===== src/rtl/uart_rx_pkt_parser.sv =====
// uart_rx_pkt_parser: frames UART bytes as SOF,LEN,payload,XOR checksum and forwards verified payloads.
module uart_rx_pkt_parser #(
  parameter int DATA_WIDTH = 8,
  parameter int MAX_LEN = 16,
  parameter logic [DATA_WIDTH-1:0] SOF = 8'hA5,
  parameter int TIMEOUT_CYC = 100000
) (
  input  logic                  CLK,
  input  logic                  RESET,
  input  logic [DATA_WIDTH-1:0] IN_DATA,
  input  logic                  IN_VALID,
  input  logic                  IN_ERR,
  output logic [DATA_WIDTH-1:0] OUT_DATA,
  output logic                  OUT_VALID,
  input  logic                  OUT_READY,
  output logic                  OUT_LAST,
  output logic                  PKT_OK,
  output logic                  CHK_ERR,
  output logic                  LEN_ERR,
  output logic                  TO_ERR,
  output logic                  RX_ERR,
  output logic                  OVERRUN,
  output logic [2:0]            STATE_DBG
);
  localparam int PW = $clog2(MAX_LEN);
  localparam int TW = $clog2(TIMEOUT_CYC + 1);
  typedef enum logic [2:0] {
    S_IDLE = 3'd0,
    S_LEN = 3'd1,
    S_PAYLOAD = 3'd2,
    S_CHK = 3'd3,
    S_DRAIN = 3'd4
  } state_t;
  state_t r_state, w_next;
  logic [DATA_WIDTH-1:0] r_buf [MAX_LEN];
  logic [DATA_WIDTH-1:0] r_chk;
  logic [PW-1:0] r_last, r_wr, r_rd;
  logic [TW-1:0] r_to;
  logic w_acc, w_timed, w_to, w_len_ok, w_ok, w_cerr, w_lerr, w_rerr, w_ovr;
  assign w_acc = IN_VALID & ~IN_ERR;
  assign w_timed = (r_state == S_LEN) | (r_state == S_PAYLOAD) | (r_state == S_CHK);
  assign w_to = w_timed & ~IN_VALID & (r_to == TW'(TIMEOUT_CYC - 1));
  assign w_len_ok = (IN_DATA != '0) && (IN_DATA <= DATA_WIDTH'(MAX_LEN));
  always_comb begin
    w_next = r_state;
    w_ok = 1'b0;
    w_cerr = 1'b0;
    w_lerr = 1'b0;
    w_rerr = 1'b0;
    w_ovr = 1'b0;
    case (r_state)
      S_IDLE: w_next = (w_acc && IN_DATA == SOF) ? S_LEN : S_IDLE;
      S_LEN: begin
        w_next = !w_acc ? S_LEN : w_len_ok ? S_PAYLOAD : S_IDLE;
        w_lerr = w_acc & ~w_len_ok;
      end
      S_PAYLOAD: w_next = (w_acc && r_wr == r_last) ? S_CHK : S_PAYLOAD;
      S_CHK: begin
        w_ok = w_acc & (IN_DATA == r_chk);
        w_cerr = w_acc & (IN_DATA != r_chk);
        w_next = w_ok ? S_DRAIN : w_cerr ? S_IDLE : S_CHK;
      end
      S_DRAIN: begin
        w_ovr = IN_VALID;
        w_next = (OUT_READY && r_rd == r_last) ? S_IDLE : S_DRAIN;
      end
      default: w_next = S_IDLE;
    endcase
    if (w_timed && IN_VALID && IN_ERR) begin
      w_rerr = 1'b1;
      w_next = S_IDLE;
    end
    if (w_to) w_next = S_IDLE;
  end
  always_ff @(posedge CLK) begin
    if (!RESET) begin
      r_state <= S_IDLE;
      r_chk <= '0;
      r_last <= '0;
      r_wr <= '0;
      r_rd <= '0;
      r_to <= '0;
    end else begin
      r_state <= w_next;
      r_to <= (w_timed && !IN_VALID) ? r_to + TW'(1) : '0;
      r_rd <= (r_state != S_DRAIN) ? '0 : OUT_READY ? r_rd + PW'(1) : r_rd;
      if (r_state == S_LEN && w_acc) begin
        r_last <= PW'(IN_DATA - 1);
        r_chk <= IN_DATA;
        r_wr <= '0;
      end
      if (r_state == S_PAYLOAD && w_acc) begin
        r_chk <= r_chk ^ IN_DATA;
        r_wr <= r_wr + PW'(1);
      end
    end
  end
  // Payload storage needs no reset: it is only read in DRAIN, which requires a fresh fill.
  always_ff @(posedge CLK)
    if (r_state == S_PAYLOAD && w_acc) r_buf[r_wr] <= IN_DATA;
  assign OUT_VALID = (r_state == S_DRAIN);
  assign OUT_DATA = OUT_VALID ? r_buf[r_rd] : '0;
  assign OUT_LAST = OUT_VALID && (r_rd == r_last);
  assign STATE_DBG = r_state;
  assign PKT_OK = w_ok & RESET;
  assign CHK_ERR = w_cerr & RESET;
  assign LEN_ERR = w_lerr & RESET;
  assign TO_ERR = w_to & RESET;
  assign RX_ERR = w_rerr & RESET;
  assign OVERRUN = w_ovr & RESET;
endmodule

===== config.mk =====
export PLATFORM = ihp-sg13g2
export DESIGN_NAME = uart_rx_pkt_parser
export DESIGN_NICKNAME = d
export VERILOG_FILES = /design/src/rtl/uart_rx_pkt_parser.sv
export SDC_FILE = /design/constraint.sdc
export NUM_CORES = 1
export LEC_CHECK = 0
export ABC_AREA = 1
export BUFFER_PORTS_ARGS = -buffer_cell sg13g2_buf_2
export CAP_MARGIN = 20
export CORE_UTILIZATION = 40
export DETAILED_ROUTE_END_ITERATION = 8
export MAX_ROUTING_LAYER = Metal4
export PLACE_DENSITY_LB_ADDON = 0.05
export SETUP_SLACK_MARGIN = 0.15
export SLEW_MARGIN = 5
export SYNTH_ARGS = -nofsm -noshare
export SYNTH_HDL_FRONTEND = slang
export SYNTH_SLANG_ARGS = --single-unit

===== constraint.sdc =====
create_clock -name CLK -period 2.1 [get_ports CLK]
set_clock_uncertainty 0.15 [all_clocks]
set_input_delay 0.21 -clock CLK [delete_from_list [all_inputs] [get_ports CLK]]
set_output_delay 0.21 -clock CLK [all_outputs]
set_load 0.01 [all_outputs]

==> results of run 1 <==
[cell families (layout without fill, tap and decap cells)]
family,Yosys count,after routing,synth area share (%)
XOR/XNOR,16,16,1.502
other,1,172,0.04694
AO/OA/AOI/OAI,201,201,11.97
AND/OR/NAND/NOR,481,481,26.49
buffers and inverters,129,270,5.492
flip-flops,172,172,54.50
[per-stage QoR]
stage          power, mW  cells  hold slack, ns
6_report           7.973   1312         0.04216
5_1_grt            8.177   1312         0.04960
4_1_cts            8.013   1303         0.03354
3_5_place_dp       4.624   1230          0.1221
3_3_place_gp       4.625   1230          0.1204
2_1_floorplan      4.578   1171          0.1079
[cell type report]
class / count / area (um2)
Timing Repair Buffer: 147 / 1393
Sequential cell: 172 / 8432
Fill cell: 2230 / 18630
Clock buffer: 49 / 1504
Tie cell: 172 / 1248
Multi-Input combinational cell: 698 / 6218
Clock inverter: 12 / 65.32
Inverter: 62 / 359.3
[routing by layer]
metal	GRT usage, %	share of wire [%]	vias up
Metal1	-	-	3893
Metal2	17.67	50	3216
Metal3	13.50	48	57
Metal4	0.03242	1.4	0
Metal5	-	0	-
[sequential cells by signal, summed over array words and instances, names as in the netlist, named ones only]
name,flops
r_chk,8
r_rd,4
STATE_DBG,3
r_buf,128
r_to,17
r_last,4
r_wr,4
[report_power, final]
part,switching [mW],internal (mW)
logic,0.110,0.0430
clock network,1.09,2.28
registers,0.00417,4.45
total,1.21,6.77
[worst max-delay path, delay by kind of cell]
kind	cells	cell delay [ns]
xor gates and xnor gates	1	0.09
buffers and inverters	4	0.66
and+or+nand+nor	4	0.57
[timing repair]
action / CTS / global route
endpoints found under the setup margin: 8 / 76
resized for setup: 16 / 26
pin swaps: 0 / 10
hold buffers: 12 / 0
endpoints found under the hold margin: 18 / 0
setup buffers: 0 / 9
[worst max path at each step]
stage                     from     endpoint  slack, ns  depth (start not counted)
global placement      IN_VALID  r_buf[9][6]       0.25                         12
detailed placement    IN_VALID  r_buf[9][7]       0.21                         12
CTS                       flop  OUT_DATA[6]       0.15                          7
floorplan              r_to[0]     r_to[16]       0.61                         10
finish              IN_DATA[2]      LEN_ERR       0.20                          9
global route        IN_DATA[2]      LEN_ERR       0.11                          9
[synthesized netlist by cell type (8+ instances only)]
cell type / count
a21oi_1: 38
a22oi_1: 9
buf_1: 58
buf_2: 8
dfrbpq_1: 172
inv_1: 60
nand2_1: 160
nand2_2: 10
nand2b_1: 105
nand3_1: 101
nand4_1: 8
nor2_1: 46
nor3_1: 25
o21ai_1: 152
xnor2_1: 9
==> results, run 1 <==
- The run finished, with violations left.
- The final reports fail on fanout limit.
- The total area inside the core boundary comes to ~38000 um2.
- TritonCTS built the clock tree.
- The number of antenna violations at the first check in global routing was 0.
- The worst hold path begins at IN_DATA[0].
- The library cell used most frequently in the layout, excluding fill and tap cells, is tiehi.
- In this run the critical register-to-register path is captured at r_to[16].
- Setup repair after global routing could not meet its margin everywhere.
- The worst register-to-register path has a depth of 10.
- The total placed instance area is between 15000 and 20000 um2.
- The H-tree was split into 5 levels.
- At the end of routability-driven placement, the weighted congestion stood at between 0.6 and 0.7.
- The worst setup path is launched from an input port.
- The initial core utilization is between 40% and 50%.
- The critical path in this run is classified as in2out.
- On the critical path, the stage with the largest delay is an instance of dlygate4sd3_1.
- The starting DRC count in detailed routing is between 200 and 300.
- Summing all non-filler instances in the final layout gives an area of between 15000 and 20000 um2.
- The post-synthesis to final-layout area growth is 24.32%.
- The average wire per standard cell is 23.42 um.
- STA puts the critical path data required time at between 1.5 and 2 ns.
- After detailed routing, the total wire length is approximately 31 mm.
- The number of global-route vias before repair is about 7500.
- The terminating pin of the worst hold path is r_last[2].
- Walking the worst path, the cells encountered are dlygate4sd3_1, buf_2, inv_1, nand2_1, nor2_1, xnor2_1, nor4_1, nor3_1, buf_2.
- The clock network latency to the later pin of the worst-skew pair is roughly 0.37 ns.
- The worst register-to-register path begins at r_to[0].
- The critical path's most frequent cell is buf_2.
- The highest attainable clock frequency is approximately 0.53 GHz.
- The number of tap cells added at floorplan is 0.
- The die footprint is around 54000 um2.
- The dominant register cell in the synthesized netlist is dfrbpq_1.
- The type of element capturing the critical path is an output port.
- Along the worst path, the maximum fanout reaches 4.
- The proportion of synthesized chip area in sequential cells is ~55%.
- The actual transition at the worst max-transition pin is roughly 0.40 ns.
- The wire length the detailed router placed on Metal2 is between 15 and 20 mm.
- The clock slew at the register clock pins of the worst setup and hold paths is ~0.03 ns.
- The floorplan step set the die height to 231.6 um.
- The count of nets after finishing is about 1300.
- In this run the static leakage power is 1253 nW.
- The routed layout has between 7000 and 8000 vias.
- The post-route minimum period is between 1.5 and 2 ns.
- The largest total area in the synthesized netlist belongs to dfrbpq_1.
- Power spread over the standard cell area amounts to 414.8 nW/um2.
- Dividing the synthesized area by the synthesized cell count gives between 15 and 20 um2.
- The antenna diode count is 0.
- The number of distinct library cells after synthesis is 28.
- The number of iterations in the first detailed-routing pass is 4.
- The path type of the worst min-delay path is in2reg.
- The number of I/O pins is 32.
- The mapped netlist covers roughly 15000 um2.
- The HPWL reported at the end of detailed placement is roughly 23 mm.
- The post-synthesis register bit count is ~170.
- The first global-routing pass estimated 47.94 mm of wire.
- The instance count along the most critical hold path is 5.
- The routed length on Metal4 is ~440 um.
- The worst max-slew margin expressed relative to the limit is 84.07%.
- The number of maximum-capacitance violations is 0.
- Of the available clock period, the critical path in the final layout requires roughly nine tenths.
- The pre-CTS worst setup slack is slightly above 0.2 ns.
- The endpoint arrival time on the critical path is ~1.5 ns.
- Setup violations remaining at the end of the flow were counted as 0.
- The share of the core filled with cells is between 50% and 60%.
- CTS saw 172 sinks.
- The worst reg-to-reg setup slack is between 0.3 and 0.4 ns.
- The number of instances in the synthesized netlist is 1000.
- By area the synthesized netlist is led by dfrbpq_1 55%, o21ai_1 8.9%, nand2_1 7.5%.
- The largest single stage delay on the critical path is 0.36 ns.
- The number of placement rows is slightly above 50.
- The peak ir drop on the vdd network is around 0.013 V.
- Dividing the detail-routed via count by the number of cells gives 5.462.
- The max-fanout violation count was 1.
- The total grt overflow is 0.
- After detailed routing, the number of remaining DRC violations is 0.
- During placement, the flow inserted port buffers numbering 31.
- The pin count of the biggest net entering global routing is 17.
- The wire length on Metal3 is 14.86 mm.
- The count of endpoints failing hold in the final timing report is 0.
- The library cell used as clock root buffer is buf_8.
- The die is 231.6 um wide.
- The final-report max-slew violation count was 0.
- Summed over all failing endpoints, the final setup total negative slack is 0 ns.
- The count of synthesis-stage warnings from yosys is 1.
- In the layout the commonest cells are 172 x tiehi, 169 x dfrbpq_1, 159 x nand2_1.
- Buffers inserted during clock tree synthesis total slightly below 50.
- The fraction of layout instances using a drive strength above 1 is between 10 and 15%.
- Setup slack on the critical path of the routed design comes to 0.1998 ns.
- Counting along the longest clock path gives a buffer depth of 3.
- The top cell type's share of synthesized area is between 50% and 60%.
- Global routing used a little over a tenth of the available tracks.
- In this run the remaining antenna-violating nets after routing total 0.
Power figures use the tool's default switching activity.
==> inputs of run 2 (changes only) <==
Settings changed: PLACE_DENSITY_LB_ADDON 0.05 to 0.2.
==> run 2 against run 1 <==
The flow still finishes with violations (fanout limit). Non-clock buffer count stayed put. Cell area decreased by 0.27%. Die area did not move. Sequential power is essentially flat. First-iteration DRC count grew 3.1%. Flip-flop and latch count is the same. Critical path depth did not move. Critical path type is now reg2out. Highest routed layer unchanged.
==> results, run 2 (synthesis results as in run 1) <==
- The run finished, with violations left.
- The final reports fail on fanout limit.
- In the final layout, the registers with the most flip-flops are r_buf (128), r_to (17), r_chk (8).
- The final-report max-slew violation count is 0.
- TritonCTS built the clock tree.
- From synthesis to final layout, the design area changed by 23.98%.
- The endpoint arrival time on the critical path is between 1 and 1.5 ns.
- The max-fanout violation count is 1.
- The worst max-slew margin expressed relative to the limit is a little over four fifths.
- Setup violations remaining at the end of the flow were counted as 0.
- The count of antenna-violating nets left after detailed routing is 0.
- The pre-CTS worst setup slack is approximately 0.30 ns.
- The flip-flop count of the largest register, all copies and words added is 128.
- The highest attainable clock frequency is 0.5398 GHz.
- For this design, the sink count on the clock tree is about 170.
- The static leakage is around 1300 nW.
- The clock tree buffer depth is 3.
- The pre-antenna-repair detailed-routing pass consisted of 4 iterations.
- The path type of the worst min-delay path is in2reg.
- The number of antenna violations at the first check in global routing is 0.
- The count of nets after finishing is ~1300.
- 0 antenna diodes ended up in the layout.
- The number of global-route vias before repair came to about 7500.
- The register with the most flip-flops in the final layout is r_buf.
- The worst path required time is 1.74 ns.
- The share of the core filled with cells is between 50% and 60%.
- For the pin with the worst max-slew slack, the measured transition is between 0.3 and 0.4 ns.
- The kind of start point of the critical path is a flop.
- Across the placement rows, the number of tap cells is 0.
- The floorplan step defined a core boundary enclosing 37850 um2.
- The placed instance count is ~1200.
- The first global-routing pass estimated 47.55 mm of wire.
- The pin count of the biggest net entering global routing is 17.
- The starting DRC count in detailed routing is roughly 300.
- The total power density per cell area is roughly 420 nW/um2.
- For this run, design rule violations remaining after detail routing come to 0.
- The H-tree generated during clock tree synthesis spans 5 levels.
- The classification of the worst setup path is reg2out.
- In this run the tool buffered the top-level ports with 31 buffer cells.
- The average wire per standard cell is approximately 23 um.
- The die is 231.6 um wide.
- In the layout the commonest cells are 172 x tiehi, 170 x dfrbpq_1, 160 x nand2_1.
- The clock network latency to the later pin of the worst-skew pair is around 0.37 ns.
- The post-route minimum period is between 1.5 and 2 ns.
- The HPWL reported at the end of detailed placement is roughly 22 mm.
- The total grt overflow is 0.
- The sum of routed wire length over all layers is between 20 and 30 mm.
- The total track usage is a little over a tenth.
- VDD sags by at most about 0.0075 V.
- The share of the clock period used by the worst path after layout is 88.22%.
- The root buffer cell chosen for the clock tree is buf_8.
- The initialized floorplan defines 51 standard-cell rows.
- The clock slew at the register clock pins of the worst setup and hold paths is roughly 0.030 ns.
- Max-cap violations in this run came to 0.
- The detailed-route via count is just over 7000.
- The routability congestion estimate is 0.6203.
- The initial core utilization is about two fifths.
- The die footprint is approximately 54000 um2.
- The height of the die is around 230 um.
- The number of I/O pins is 32.
- Along the worst path, the maximum fanout reaches 8.
- The fraction of layout instances using a drive strength above 1 is between 10% and 20%.
- In the post-route analysis, the smallest setup slack over all paths is between 0.2 and 0.25 ns.
- The number of buffers created by CTS is 49.
- Setup repair after global routing could not meet its margin everywhere.
- For the final routed database, the setup TNS stands at 0 ns.
- The count of endpoints failing hold in the final timing report is 0.
- STA classifies the critical path endpoint as an output port.
- The most frequent standard cell in the layout excluding fill and tap cells is tiehi.
- The filler-free cell count of the finished design is between 1000 and 1500.
- Dividing the detail-routed via count by the number of cells gives around 5.5.
run 2: cell count changes in the layout (fill, tap and decap cells not counted), sizes merged:
cell         change
buf              -3
dlygate4sd3      +3
run 2: path summary, 6_finish.rpt:
path	start	end	slack [ns]	depth (start not counted)
max	flop	OUT_DATA[0]	0.25	9
min	IN_DATA[0]	r_last[2]	0.06	5
max reg2reg	r_to[0]	r_to[16]	0.38	9
min reg2reg	r_buf[14][1]	r_buf[14][1]	0.13	2
run 2: where the power goes:
part	switching (mW)	internal, mW	total (mW)
combinational	0.108	0.0452	0.154
sequential	0.00435	4.45	4.45
clock	1.09	2.28	3.37
total	1.21	6.77	7.97
run 2: metrics by stage:
stage	total power, mW	hold slack [ns]	instance area, um2
floorplan	4.578	0.1079	16700
global placement	4.621	0.1237	17200
detailed placement	4.621	0.1284	17200
CTS	8.007	0.03187	19040
global route	8.197	0.07205	19170
finish	7.974	0.05826	19170
run 2: repair_timing:
action / 4_1_cts / 5_1_grt
setup buffers: 0 / 7
pin swaps: 3 / 6
gates resized for setup: 11 / 19
endpoints found under the setup margin: 8 / 9
hold buffers: 15 / 0
hold endpoints to repair: 15 / 0
run 2: critical path: stages, from the launching register on:
cell and delay [ns]:
dfrbpq_2 0.23, inv_4 0.06, buf_8 0.09, buf_1 0.13
nand2b_1 0.06, nand3_1 0.09, nand3_1 0.09, nand3_1 0.14
a21oi_2 0.13, buf_2 0.11
run 2: metal layers:
layer	GRT usage, %	vias to the layer above	routed length, um
Metal1	-	3901	-
Metal2	17.94	3231	15610
Metal3	12.68	84	13860
Metal4	0.03242	0	509
Metal5	-	-	0
run 2: final cells by class:
class / count / area [um2]
inverter: 62 / 352.0
fill: 2216 / 18680
tie: 172 / 1248
clock buffer: 49 / 1504
sequential: 172 / 8430
clock inverter: 12 / 65.32
timing repair buffer: 147 / 1357
multi-input combinational: 698 / 6211
